===== config.mk =====
export PLATFORM = ihp-sg13g2
export DESIGN_NAME = sample_req_sequencer_flat
export DESIGN_NICKNAME = d
export VERILOG_FILES = /design/src/rtl/sample_req_sequencer_if.sv /design/src/rtl/sample_req_sequencer.sv /design/src/flat_wrapper.sv
export SDC_FILE = /design/constraint.sdc
export NUM_CORES = 1
export LEC_CHECK = 0
export ABC_CLOCK_PERIOD_IN_PS = 2600
export BUFFER_PORTS_ARGS = -buffer_cell sg13g2_buf_2
export CAP_MARGIN = 20
export CORE_MARGIN = 25
export CORE_UTILIZATION = 62
export CTS_CLUSTER_DIAMETER = 30
export DETAILED_ROUTE_END_ITERATION = 6
export PLACE_DENSITY = 0.95
export SYNTH_ARGS = -nofsm -noshare
export SYNTH_HDL_FRONTEND = slang
export SYNTH_SLANG_ARGS = --single-unit

===== constraint.sdc =====
create_clock -name Clk -period 2.6 [get_ports Clk]
set_clock_uncertainty 0.2 [all_clocks]
set_input_delay 0.52 -clock Clk [delete_from_list [all_inputs] [get_ports Clk]]
set_output_delay 0.52 -clock Clk [all_outputs]
set_load 0.05 [all_outputs]

===== src/rtl/sample_req_sequencer_if.sv =====
// Control/status bundle between the ANC sample sequencer and its environment.
// S_Out/R_Out are one-cycle strobes to an external RS flag (set/clear); Ack is a level
// sampled only while a request is waiting; there is no back-pressure on any signal.
interface sample_req_sequencer_if;
  logic        En;
  logic        Ack;
  logic        Ovr_Clr;
  logic        S_Out;
  logic        R_Out;
  logic        Busy;
  logic        Timeout;
  logic        Overrun;
  logic [15:0] Sample_Cnt;
  logic [1:0]  Dbg_State;

  modport slave (
    input  En, Ack, Ovr_Clr,
    output S_Out, R_Out, Busy, Timeout, Overrun, Sample_Cnt, Dbg_State
  );

  modport master (
    output En, Ack, Ovr_Clr,
    input  S_Out, R_Out, Busy, Timeout, Overrun, Sample_Cnt, Dbg_State
  );
endinterface


===== src/rtl/sample_req_sequencer.sv =====
// Issues one set/clear request per sample period to the downstream "sample pending" RS flag,
// waits for pipeline Ack or a bounded timeout, and tracks overruns and completed samples.
module sample_req_sequencer #(
  parameter int unsigned DIV      = 1024,
  parameter int unsigned CNT_W    = 10,
  parameter int unsigned TIMEOUT  = 512,
  parameter int unsigned TO_W     = 9,
  parameter logic [15:0] CNT_INIT = 16'h0000
) (
  input  logic                   Clk,
  input  logic                   Rst,
  sample_req_sequencer_if.slave  bus
);

  typedef enum logic [1:0] {
    IDLE = 2'd0,
    SET  = 2'd1,
    WAIT = 2'd2,
    CLR  = 2'd3
  } state_t;

  localparam logic [CNT_W-1:0] PER_LAST  = CNT_W'(DIV - 1);
  localparam logic [TO_W-1:0]  WAIT_LAST = TO_W'(TIMEOUT - 1);

  state_t           state_q;
  logic [CNT_W-1:0] per_q;
  logic [CNT_W-1:0] per_d;
  logic [TO_W-1:0]  wait_q;
  logic             s_q;
  logic             r_q;
  logic             busy_q;
  logic             to_q;
  logic             ovr_q;
  logic [15:0]      cnt_q;
  logic             tick;

  // The period counter only runs while enabled; dropping En restarts the period from zero.
  assign tick = bus.En && (per_q == PER_LAST);

  always_comb begin
    per_d = '0;
    if (bus.En && (per_q != PER_LAST)) begin
      per_d = per_q + CNT_W'(1);
    end
  end

  always_ff @(posedge Clk) begin
    if (Rst) begin
      state_q <= IDLE;
      per_q   <= '0;
      wait_q  <= '0;
      s_q     <= 1'b0;
      r_q     <= 1'b0;
      busy_q  <= 1'b0;
      to_q    <= 1'b0;
      ovr_q   <= 1'b0;
      cnt_q   <= CNT_INIT;
    end else begin
      per_q <= per_d;
      s_q   <= 1'b0;
      r_q   <= 1'b0;
      to_q  <= 1'b0;

      // A tick that lands while a request is in flight is dropped; setting beats clearing.
      if (tick && (state_q != IDLE)) begin
        ovr_q <= 1'b1;
      end else if (bus.Ovr_Clr) begin
        ovr_q <= 1'b0;
      end

      case (state_q)
        IDLE: begin
          if (tick) begin
            state_q <= SET;
            s_q     <= 1'b1;
            busy_q  <= 1'b1;
          end
        end
        SET: begin
          state_q <= WAIT;
          wait_q  <= '0;
        end
        WAIT: begin
          if (bus.Ack) begin
            state_q <= CLR;
            r_q     <= 1'b1;
            cnt_q   <= cnt_q + 16'd1;
          end else if (wait_q == WAIT_LAST) begin
            state_q <= CLR;
            r_q     <= 1'b1;
            to_q    <= 1'b1;
          end else begin
            wait_q <= wait_q + TO_W'(1);
          end
        end
        CLR: begin
          state_q <= IDLE;
          busy_q  <= 1'b0;
        end
        default: begin
          state_q <= IDLE;
          busy_q  <= 1'b0;
        end
      endcase
    end
  end

  assign bus.S_Out      = s_q;
  assign bus.R_Out      = r_q;
  assign bus.Busy       = busy_q;
  assign bus.Timeout    = to_q;
  assign bus.Overrun    = ovr_q;
  assign bus.Sample_Cnt = cnt_q;
  assign bus.Dbg_State  = state_q;

  a_no_set_and_clear: assert property (@(posedge Clk) disable iff (Rst) !(s_q && r_q));
  a_timeout_with_clear: assert property (@(posedge Clk) disable iff (Rst) to_q |-> r_q);

endmodule


===== src/flat_wrapper.sv =====
// flat-port wrapper written by rule: the top's interface ports become plain ports
module sample_req_sequencer_flat 
#(
  parameter int unsigned DIV      = 1024,
  parameter int unsigned CNT_W    = 10,
  parameter int unsigned TIMEOUT  = 512,
  parameter int unsigned TO_W     = 9,
  parameter logic [15:0] CNT_INIT = 16'h0000
)
  (Clk, Rst, bus_En, bus_Ack, bus_Ovr_Clr, bus_S_Out, bus_R_Out, bus_Busy, bus_Timeout, bus_Overrun, bus_Sample_Cnt, bus_Dbg_State);
  sample_req_sequencer_if bus_i ();
  input  logic Clk;
  input  logic Rst;
  input wire logic [$bits(bus_i.En)-1:0] bus_En;
  input wire logic [$bits(bus_i.Ack)-1:0] bus_Ack;
  input wire logic [$bits(bus_i.Ovr_Clr)-1:0] bus_Ovr_Clr;
  output wire logic [$bits(bus_i.S_Out)-1:0] bus_S_Out;
  output wire logic [$bits(bus_i.R_Out)-1:0] bus_R_Out;
  output wire logic [$bits(bus_i.Busy)-1:0] bus_Busy;
  output wire logic [$bits(bus_i.Timeout)-1:0] bus_Timeout;
  output wire logic [$bits(bus_i.Overrun)-1:0] bus_Overrun;
  output wire logic [$bits(bus_i.Sample_Cnt)-1:0] bus_Sample_Cnt;
  output wire logic [$bits(bus_i.Dbg_State)-1:0] bus_Dbg_State;
  assign bus_i.En = bus_En;
  assign bus_i.Ack = bus_Ack;
  assign bus_i.Ovr_Clr = bus_Ovr_Clr;
  assign bus_S_Out = bus_i.S_Out;
  assign bus_R_Out = bus_i.R_Out;
  assign bus_Busy = bus_i.Busy;
  assign bus_Timeout = bus_i.Timeout;
  assign bus_Overrun = bus_i.Overrun;
  assign bus_Sample_Cnt = bus_i.Sample_Cnt;
  assign bus_Dbg_State = bus_i.Dbg_State;
  sample_req_sequencer #(.DIV(DIV), .CNT_W(CNT_W), .TIMEOUT(TIMEOUT), .TO_W(TO_W), .CNT_INIT(CNT_INIT)) u_core (.Clk(Clk), .Rst(Rst), .bus(bus_i));
endmodule

==> results.toml, run 1 <==
[grt]
grt_max_degree = 9
grt_usage_pct = 5.56
grt_overflow = 0
antenna_found_initial = 0
grt_pass1_vias = 1682
grt_pass1_wl_um = 10100

[critical_path]
r2r-start = "u_core.bus.Dbg_State[1]"
cp_max_fo = 8
cp-start-kind = "input pin"
cp.arrival_ps = 1650
rrSetupSlack_ps = 1000
crit_path_end_kind = "flip-flop"
required_ps = 2510
r2r_end = "u_core.bus.Sample_Cnt[15]"
reg2regPathDepth = 4
setup.worst_path.class = "in2reg"

[route]
drtIter0Drc = 86
totalWireLength_um = 6380
wl_metal3_um = 2590
ant_nets = 0
metal2Wirelength_um = 3580
wl_per_cell_um = 20.1
viasPerCell = 5.37
drc = 0
vias = 1701
wl_metal4_um = 209
first_pass_iters = 4

[clock_tree]
cts.repair.resized = 0
clk_latency_ps = 230
clock-sinks = 42
cts_buffers = 9
hold_buffers = 0
cts-root-buf = "buf_4"
cts_tree = "built"
clk_path_buf_depth = 2
postCtsSetupBuffers = 0
clkSlewWorstSetupHoldPaths_ps = 40
htree_levels = 3

[final_layout]
fin_cells = 317
fin_nets = 318
fin_util_pct = 77.2
fillers = 252
antenna_cells = 0
multi_input_area_um2 = 1680
drive_gt1_share_pct = 12.0
seq_area_um2 = 2060
layout_common_cells = "42 x dfrbpq_1, 42 x tiehi, 37 x nor2_1"
syn_to_final_growth_pct = 17.0

[power]
power_density_nw_per_um2 = 256
switching_share_pct = 14.0
pwr-share-clk_pct = 23.7
pwr-share-seq_pct = 74.2
p_int_uw = 1010
p_leak_uw = 0.106
power.switching_uw = 165
ir_drop_mv = 2.06
p_comb_share_pct = 2.1

[min_path]
holdPathEnd = "u_core.bus.Overrun"
whs_path_depth = 2
hold_class = "reg2reg"
min-delay-start = "u_core.bus.Overrun"

[logic_synthesis]
synth_area_um2 = 3930
yosysTopAreaCellShare_pct = 52.4
yosysUniqueCellTypes = 30
syn_inst = 235
synth_area_per_cell_um2 = 16.7
yosys_warnings = 1
ys_seq_area_share_pct = 52.4
yosysTopAreaCell = "dfrbpq_1"
ys_ff_latch = 42
synth_ff_type = "dfrbpq_1"
synth.area.top_cells = "dfrbpq_1 52%, nor2_1 6.8%, xnor2_1 4.1%, a21oi_1 3.5%, nor4_1 3.3%"

[die]
die_h_um = 130
initial_core_util_pct = 66.0
ios = 28
dieArea_um2 = 16800
taps = 0
core-area_um2 = 5950
rows = 20
die_w_um = 130

[status]
status = "completed"

[timing]
hold_viol = 0
slew_headroom_pct = 87.2
drv_fanout = 0
final.min_clock_period_ps = 1740
slew_violations = 0
setup_ws_ps = 862
setup_viol = 0
tightest_slew_ps = 320
rsz0062_at_grt = "no"
clock.fmax_ghz = 0.575
fin_crit_sh_pct = 66.8
fin_setup_tns_ps = 0

[place]
port_buffers = 27
post-place-ws_ps = 633
place.gp.congestion = 0.482
hpwl_um = 4810
dp_cells = 302

[flow_run]
max_cap_violations = 0
-- flip-flops by register name (all words and copies together), names as in the netlist --
register / flops
u_core.bus.Sample_Cnt: 16
u_core.per_q: 10
u_core.wait_q: 9
u_core.bus.Dbg_State: 2
u_core.bus.Busy: 1
u_core.bus.Overrun: 1
u_core.bus.R_Out: 1
u_core.bus.S_Out: 1
u_core.bus.Timeout: 1
-- area by class of cell --
cell class	count	area share [%]
tie	42	6.64
clock buffer	9	2.84
multi-input combinational	168	36.7
sequential	42	44.8
clock inverter	6	0.711
timing repair buffer	35	6.60
inverter	15	1.78
-- synthesized netlist by cell type (4+ instances only) --
library cell / n
nand2_1: 16
nand3_1: 6
nor3_1: 13
a21oi_1: 15
nor4_1: 12
nand4_1: 7
dfrbpq_1: 42
or2_1: 4
mux2_1: 5
xor2_1: 5
o21ai_1: 7
buf_1: 5
nor2b_1: 6
inv_1: 15
nand2b_1: 6
nor2_1: 37
xnor2_1: 11
-- power groups by stage --
stage,Sequential (uW),Combinational (uW),Clock (uW)
after CTS,874,22.7,287
after global routing,873,27.8,311
after global placement,885,22.2,0
after detailed placement,886,22.6,0
after floorplan,885,16.7,0
final,874,24.3,280
-- critical path, stage by stage --
cell and delay [ps]:
buf_2 100, nand3b_1 300, or4_1 380, nor4_2 170, mux2_1 180
-- logic make-up (layout without fill, tap and decap cells) --
kind of cell | Yosys count | in the layout | share of synthesized area (%)
DFF | 42 | 42 | 52.4
muxes | 5 | 5 | 2.31
and+or+nand+nor | 122 | 122 | 28.5
AOI/OAI and AO/OA | 25 | 25 | 6.10
xor gates and xnor gates | 16 | 16 | 5.91
other | 1 | 42 | 0.185
buffers and inverters | 24 | 65 | 4.57
-- metrics by stage --
stage / power, uW / hold WS (ps) / instance area [um2]
final: 1180 / 107 / 4590
after floorplan: 902 / 81.9 / 4230
after CTS: 1180 / 114 / 4590
after global placement: 908 / 89.9 / 4430
after detailed placement: 908 / 101 / 4430
after global routing: 1210 / 133 / 4590
-- metal layers --
layer,up-vias,part of all wire [%],track usage (%)
Metal5,-,0,0
Metal4,0,3.3,0.0852
Metal3,41,41,7.89
Metal2,705,56,15.2
Metal1,955,-,-
-- worst max-delay path by stage --
stage | slack (ps) | depth (start not counted) | from | end
after floorplan | 990 | 6 | bus_Ack | u_core.bus.Sample_Cnt[15]
after global placement | 650 | 5 | bus_Ack | u_core.bus.Sample_Cnt[15]
after detailed placement | 630 | 5 | bus_Ack | u_core.bus.Sample_Cnt[15]
after CTS | 870 | 5 | bus_Ack | u_core.bus.Sample_Cnt[15]
after global routing | 810 | 5 | bus_Ack | u_core.bus.Sample_Cnt[15]
final | 860 | 5 | bus_Ack | u_core.bus.Sample_Cnt[15]
(Power assumes the default switching activity.)
==> run 2: changes to the inputs <==
--- a/config.mk
+++ b/config.mk
@@ -5,14 +5,15 @@
 export SDC_FILE = /design/constraint.sdc
 export NUM_CORES = 1
 export LEC_CHECK = 0
-export ABC_CLOCK_PERIOD_IN_PS = 2600
+export ABC_AREA = 1
+export ABC_CLOCK_PERIOD_IN_PS = 1600
 export BUFFER_PORTS_ARGS = -buffer_cell sg13g2_buf_2
 export CAP_MARGIN = 20
 export CORE_MARGIN = 25
-export CORE_UTILIZATION = 62
+export CORE_UTILIZATION = 57
 export CTS_CLUSTER_DIAMETER = 30
 export DETAILED_ROUTE_END_ITERATION = 6
-export PLACE_DENSITY = 0.95
+export PLACE_DENSITY = 0.89
 export SYNTH_ARGS = -nofsm -noshare
 export SYNTH_HDL_FRONTEND = slang
 export SYNTH_SLANG_ARGS = --single-unit
==> constraint.sdc (replaced) <==
create_clock -name Clk -period 1.6 [get_ports Clk]
set_clock_uncertainty 0.2 [all_clocks]
set_input_delay 0.32 -clock Clk [delete_from_list [all_inputs] [get_ports Clk]]
set_output_delay 0.32 -clock Clk [all_outputs]
set_load 0.05 [all_outputs]
==> run 2 against run 1 <==
Compared with the run above:
- global-route usage down 0.31 points
- register-to-register slack worse by 1000 ps
- hold slack worse by 36 ps
- flip-flop and latch count unchanged
- critical path depth increased by 10
- cell area grew 0.63%
- largest power group unchanged
==> results.toml, run 2 <==
[die]
core-area_um2 = 5950
die_w_um = 129
taps = 0
rows = 20
die_h_um = 129
initial_core_util_pct = 60.4
dieArea_um2 = 16800
ios = 28

[logic_synthesis]
yosys_warnings = 1
synth.top_cells.by_count = "42 x dfrbpq_1, 37 x nor2_1, 37 x nor3_1, 33 x inv_1, 15 x a21oi_1"
synth_ff_type = "dfrbpq_1"
yosysTopAreaCellShare_pct = 57.2
synth_area_per_cell_um2 = 15.9
syn_inst = 226
ys_seq_area_share_pct = 57.2
ys_ff_latch = 42
yosysUniqueCellTypes = 24
yosysTopAreaCell = "dfrbpq_1"
synth.area.top_cells = "dfrbpq_1 57%, nor3_1 9.3%, nor2_1 7.5%, inv_1 5.0%, a21oi_1 3.8%"
yosysMostFrequentCell = "dfrbpq_1"
synth_area_um2 = 3600

[grt]
grt_pass1_vias = 1629
grt_pass1_wl_um = 9490
grt_max_degree = 9
grt_usage_pct = 5.26
antenna_found_initial = 0
grt_overflow = 0

[timing]
slew_violations = 0
fin_crit_sh_pct = 99.8
drv_fanout = 0
hold_ws_ps = 70.8
tightest_slew_ps = 170
clock.fmax_ghz = 0.627
setup_ws_ps = 3.97
setup_viol = 0
fin_setup_tns_ps = 0
rsz0062_at_grt = "yes"
slew_headroom_pct = 93.2
final.min_clock_period_ps = 1600
hold_viol = 0

[final_layout]
layout_common_cells = "42 x tiehi, 37 x nor2_1, 36 x inv_1"
fin_area_um2 = 4620
layout_commonest_cell = "tiehi"
fin_nets = 342
antenna_cells = 0
drive_gt1_share_pct = 24.3
largest_register_ff_count = 16
syn_to_final_growth_pct = 28.6

[place]
post-place-ws_ps = -80.0
place.gp.congestion = 0.478
port_buffers = 27
placed_cell_area_um2 = 4260
hpwl_um = 4550

[power]
ir_drop_mv = 4.61
power_density_nw_per_um2 = 449
p_leak_uw = 0.108
finalPower_uw = 2080

[critical_path]
cp.arrival_ps = 1480
crit_path_end_kind = "flip-flop"
critPathSlowestCell = "dfrbpq_2"
crit_family = "simple AND/OR/NAND/NOR gates"
setup.worst_path.class = "reg2reg"
max_stage_delay_ps = 200
path_common_cell = "nand2_2"
required_ps = 1480
cp_max_fo = 7
crit_buf_inv = 3
path_cells = "nand2_2, inv_2, nand2_2, nor2b_2, nand2_2, nor2b_2, nand2_2, nor2b_2, a21oi_2, nand2_2, nand2b_2, buf_8, inv_4, a21oi_1, nor3_1"
cp-start-kind = "flip-flop"

[clock_tree]
clkSlewWorstSetupHoldPaths_ps = 50
hold_buffers = 0
htree_levels = 3
cts_buffers = 9
cts_tree = "built"
clock-sinks = 42
clk_latency_ps = 220
cts-root-buf = "buf_4"
clk_path_buf_depth = 2

[route]
first_pass_iters = 4
metal2Wirelength_um = 3800
ant_nets = 0
wl_per_cell_um = 18.8
wl_metal4_um = 292
drc = 0
drtIter0Drc = 108
totalWireLength_um = 6400
viasPerCell = 4.96
vias = 1690
wl_metal3_um = 2310

[min_path]
hold_class = "reg2reg"

[flow_run]
max_cap_violations = 0

[status]
status = "completed"
run 2: layer usage:
| metal | GRT usage [%] | part of all wire [%] | up-vias |
|---|---|---|---|
| Metal1 | - | - | 940 |
| Metal2 | 14.3 | 59 | 707 |
| Metal5 | 0 | 0 | - |
| Metal4 | 0.0568 | 4.6 | 0 |
| Metal3 | 7.46 | 36 | 43 |
run 2: final cells by class:
type                       count  area (um2)
sequential                    42        2070
multi-input combinational    143        1340
fill                         258        1330
timing repair buffer          64         535
tie                           42         305
inverter                      35         207
clock buffer                   9         131
clock inverter                 6        32.7
run 2: what timing repair did:
item                                    CTS  global route
endpoints found under the setup margin    9            25
setup buffers                             1            15
pin swaps                                 0             5
gates resized for setup                   6            14
run 2: kinds of logic after synthesis:
family	after synthesis	synth area share, %
simple gates	122	30.1
other cells	1	0.202
compound gates	20	5.20
buf+inv	40	6.86
xor+xnor	1	0.404
flops	42	57.2
run 2: power by group:
part | internal (uW) | switching [uW]
registers | 1450 | 14.1
logic | 55.8 | 100
clock network | 218 | 239
total | 1720 | 354
run 2: worst paths after layout:
path	startpoint	end	slack, ps	cells after the start
worst max-delay path	u_core.wait_q[0]	u_core.wait_q[7]	4	15
worst min-delay path	u_core.per_q[0]	u_core.per_q[0]	70	1
worst max register to register	u_core.wait_q[0]	u_core.wait_q[7]	4	15
worst min register to register	u_core.per_q[0]	u_core.per_q[0]	70	1
run 2: stage by stage:
step	util, %	cells
CTS	75.1	326
global placement	71.6	310
floorplan	-	267
finish	77.7	341
detailed placement	71.6	310
global route	77.7	341
==> run 3: changes to the inputs <==
--- a/config.mk
+++ b/config.mk
@@ -6,14 +6,15 @@
 export NUM_CORES = 1
 export LEC_CHECK = 0
 export ABC_AREA = 1
-export ABC_CLOCK_PERIOD_IN_PS = 1600
+export ABC_CLOCK_PERIOD_IN_PS = 1590
 export BUFFER_PORTS_ARGS = -buffer_cell sg13g2_buf_2
 export CAP_MARGIN = 20
 export CORE_MARGIN = 25
-export CORE_UTILIZATION = 57
+export CORE_UTILIZATION = 58
+export CTS_BUF_LIST = sg13g2_buf_4 sg13g2_buf_8
 export CTS_CLUSTER_DIAMETER = 30
 export DETAILED_ROUTE_END_ITERATION = 6
-export PLACE_DENSITY = 0.89
+export PLACE_DENSITY = 0.91
 export SYNTH_ARGS = -nofsm -noshare
 export SYNTH_HDL_FRONTEND = slang
 export SYNTH_SLANG_ARGS = --single-unit
==> constraint.sdc (replaced) <==
create_clock -name Clk -period 1.59 [get_ports Clk]
set_clock_uncertainty 0.2 [all_clocks]
set_input_delay 0.318 -clock Clk [delete_from_list [all_inputs] [get_ports Clk]]
set_output_delay 0.318 -clock Clk [all_outputs]
set_load 0.05 [all_outputs]
==> run 3 against run 2 <==
Compared with the run above:
- non-clock buffer count is 7 lower
- sequential share of layout area is 0.32 points higher
- clock power is 2% higher
- die area is 1.1% lower
- critical endpoint is now u_core.wait_q[1]
- cell area is 0.71% lower
- routed wire length is 2.1% lower
- register-to-register slack better by 70 ps
- first-iteration DRC count is 28% higher
- worst setup slack better by 73 ps
==> results.toml, run 3 (synthesis results as in run 2) <==
[grt]
grt_pass1_wl_um = 9860
antenna_found_initial = 0
grt_overflow = 0
grt_usage_pct = 5.35
grt_pass1_vias = 1709
grt_max_degree = 9

[timing]
slew_violations = 0
clock.fmax_ghz = 0.661
rsz0062_at_grt = "yes"
fin_crit_sh_pct = 95.1
setup_ws_ps = 77.5
tightest_slew_ps = 163
setup_viol = 0
hold_ws_ps = 43.1
hold_viol = 0
slew_headroom_pct = 93.5
drv_fanout = 0
final.min_clock_period_ps = 1510

[critical_path]
cp-start-kind = "flip-flop"
path_cells = "nand2_2, inv_2, nand2_2, nor2b_2, nand2_2, nor2b_2, nand2_2, nor2b_2, a21oi_2, nand2_2, nand2b_2, buf_2, a21oi_1, nor3_2"
rrSetupSlack_ps = 80
crit_buf_inv = 2
path_common_cell = "nand2_2"
cp.arrival_ps = 1410
setup.worst_path.class = "reg2reg"
crit_path_end_kind = "flip-flop"
startpoint = "u_core.wait_q[1]"
r2r_end = "u_core.wait_q[1]"
r2r-start = "u_core.wait_q[1]"
max_stage_delay_ps = 190
required_ps = 1490
cp_max_fo = 4
reg2regPathDepth = 14
critPathSlowestCell = "dfrbpq_2"
crit_family = "simple AND/OR/NAND/NOR gates"

[min_path]
hold_class = "in2reg"
whs_path_depth = 2
min-delay-start = "bus_Ack"
holdPathEnd = "u_core.bus.Timeout"

[route]
first_pass_iters = 4
vias = 1734
totalWireLength_um = 6260
ant_nets = 0
wl_per_cell_um = 18.7
viasPerCell = 5.18
drtIter0Drc = 138
drc = 0

[final_layout]
syn_to_final_growth_pct = 27.6
antenna_cells = 0
largest_register_ff_count = 16
fin_cells = 335
drive_gt1_share_pct = 25.4
fin_nets = 335
layout_commonest_cell = "tiehi"
fin_area_um2 = 4590
layout_common_cells = "42 x tiehi, 39 x inv_1, 37 x nor2_1"

[place]
dp_cells = 312
port_buffers = 27
placed_cell_area_um2 = 4270
place.gp.congestion = 0.488
post-place-ws_ps = -37.3
hpwl_um = 4810

[die]
dieArea_um2 = 16600
die_w_um = 129
rows = 20
ios = 28
taps = 0
core-area_um2 = 5910
initial_core_util_pct = 60.8
die_h_um = 129

[clock_tree]
hold_buffers = 0
clock-sinks = 42
cts_buffers = 9
clk_path_buf_depth = 2
cts-root-buf = "buf_4"
cts_tree = "built"
htree_levels = 3
clkSlewWorstSetupHoldPaths_ps = 40
clk_latency_ps = 230

[power]
ir_drop_mv = 2.83
power_density_nw_per_um2 = 455
p_leak_uw = 0.108

[flow_run]
max_cap_violations = 0

[status]
status = "completed"
==> run 3: where the power goes <==
group	internal (uW)	total [uW]	switching, uW
Sequential	1460	1470	12.3
Combinational	55.3	153	97.5
Clock	221	465	244
==> run 3: through the flow <==
| step | setup TNS (ps) | utilization, % | power [uW] |
|---|---|---|---|
| after floorplan | -41.8 | - | 1580 |
| after global placement | 0 | 72.2 | 1610 |
| after detailed placement | -117 | 72.2 | 1620 |
| after CTS | 0 | 75.7 | 2080 |
| after global routing | -262 | 77.6 | 2160 |
| final | 0 | 77.6 | 2090 |
==> run 3: cell type report <==
type | count | area (um2)
Clock buffer | 9 | 131
Clock inverter | 7 | 38.1
Fill cell | 251 | 1320
Inverter | 35 | 203
Multi-Input combinational cell | 143 | 1350
Sequential cell | 42 | 2070
Tie cell | 42 | 305
Timing Repair Buffer | 57 | 488
==> run 3: worst max-delay path by stage <==
stage	endpoint	slack (ps)	cells after the start
floorplan	u_core.bus.Sample_Cnt[15]	-40	9
global placement	u_core.bus.Sample_Cnt[12]	30	10
detailed placement	u_core.wait_q[8]	-40	14
CTS	u_core.wait_q[8]	20	14
global route	u_core.bus.Sample_Cnt[12]	-50	9
finish	u_core.wait_q[1]	80	14
==> run 3: timing repair <==
item                                    in CTS  in global routing
gates resized for setup                      6                 18
endpoints found under the setup margin       7                 28
endpoints found under the hold margin        0                  0
pin swaps                                    3                  5
setup buffers                                2                  5
==> run 3: worst register-to-register path, delay by kind of cell, from the launching register on <==
kind / cells / stage delay, ps
buf+inv: 2 / 150
compound gates: 2 / 170
simple gates: 10 / 670
flops: 1 / 190
==> run 3: metal layers <==
layer | up-vias | share of wire [%] | wire length [um] | track usage [%]
Metal3 | 47 | 39 | 2440 | 7.86
Metal4 | 0 | 3.0 | 190 | 0
Metal2 | 759 | 58 | 3630 | 14.3
Metal5 | - | 0 | 0 | 0
Metal1 | 928 | - | - | -
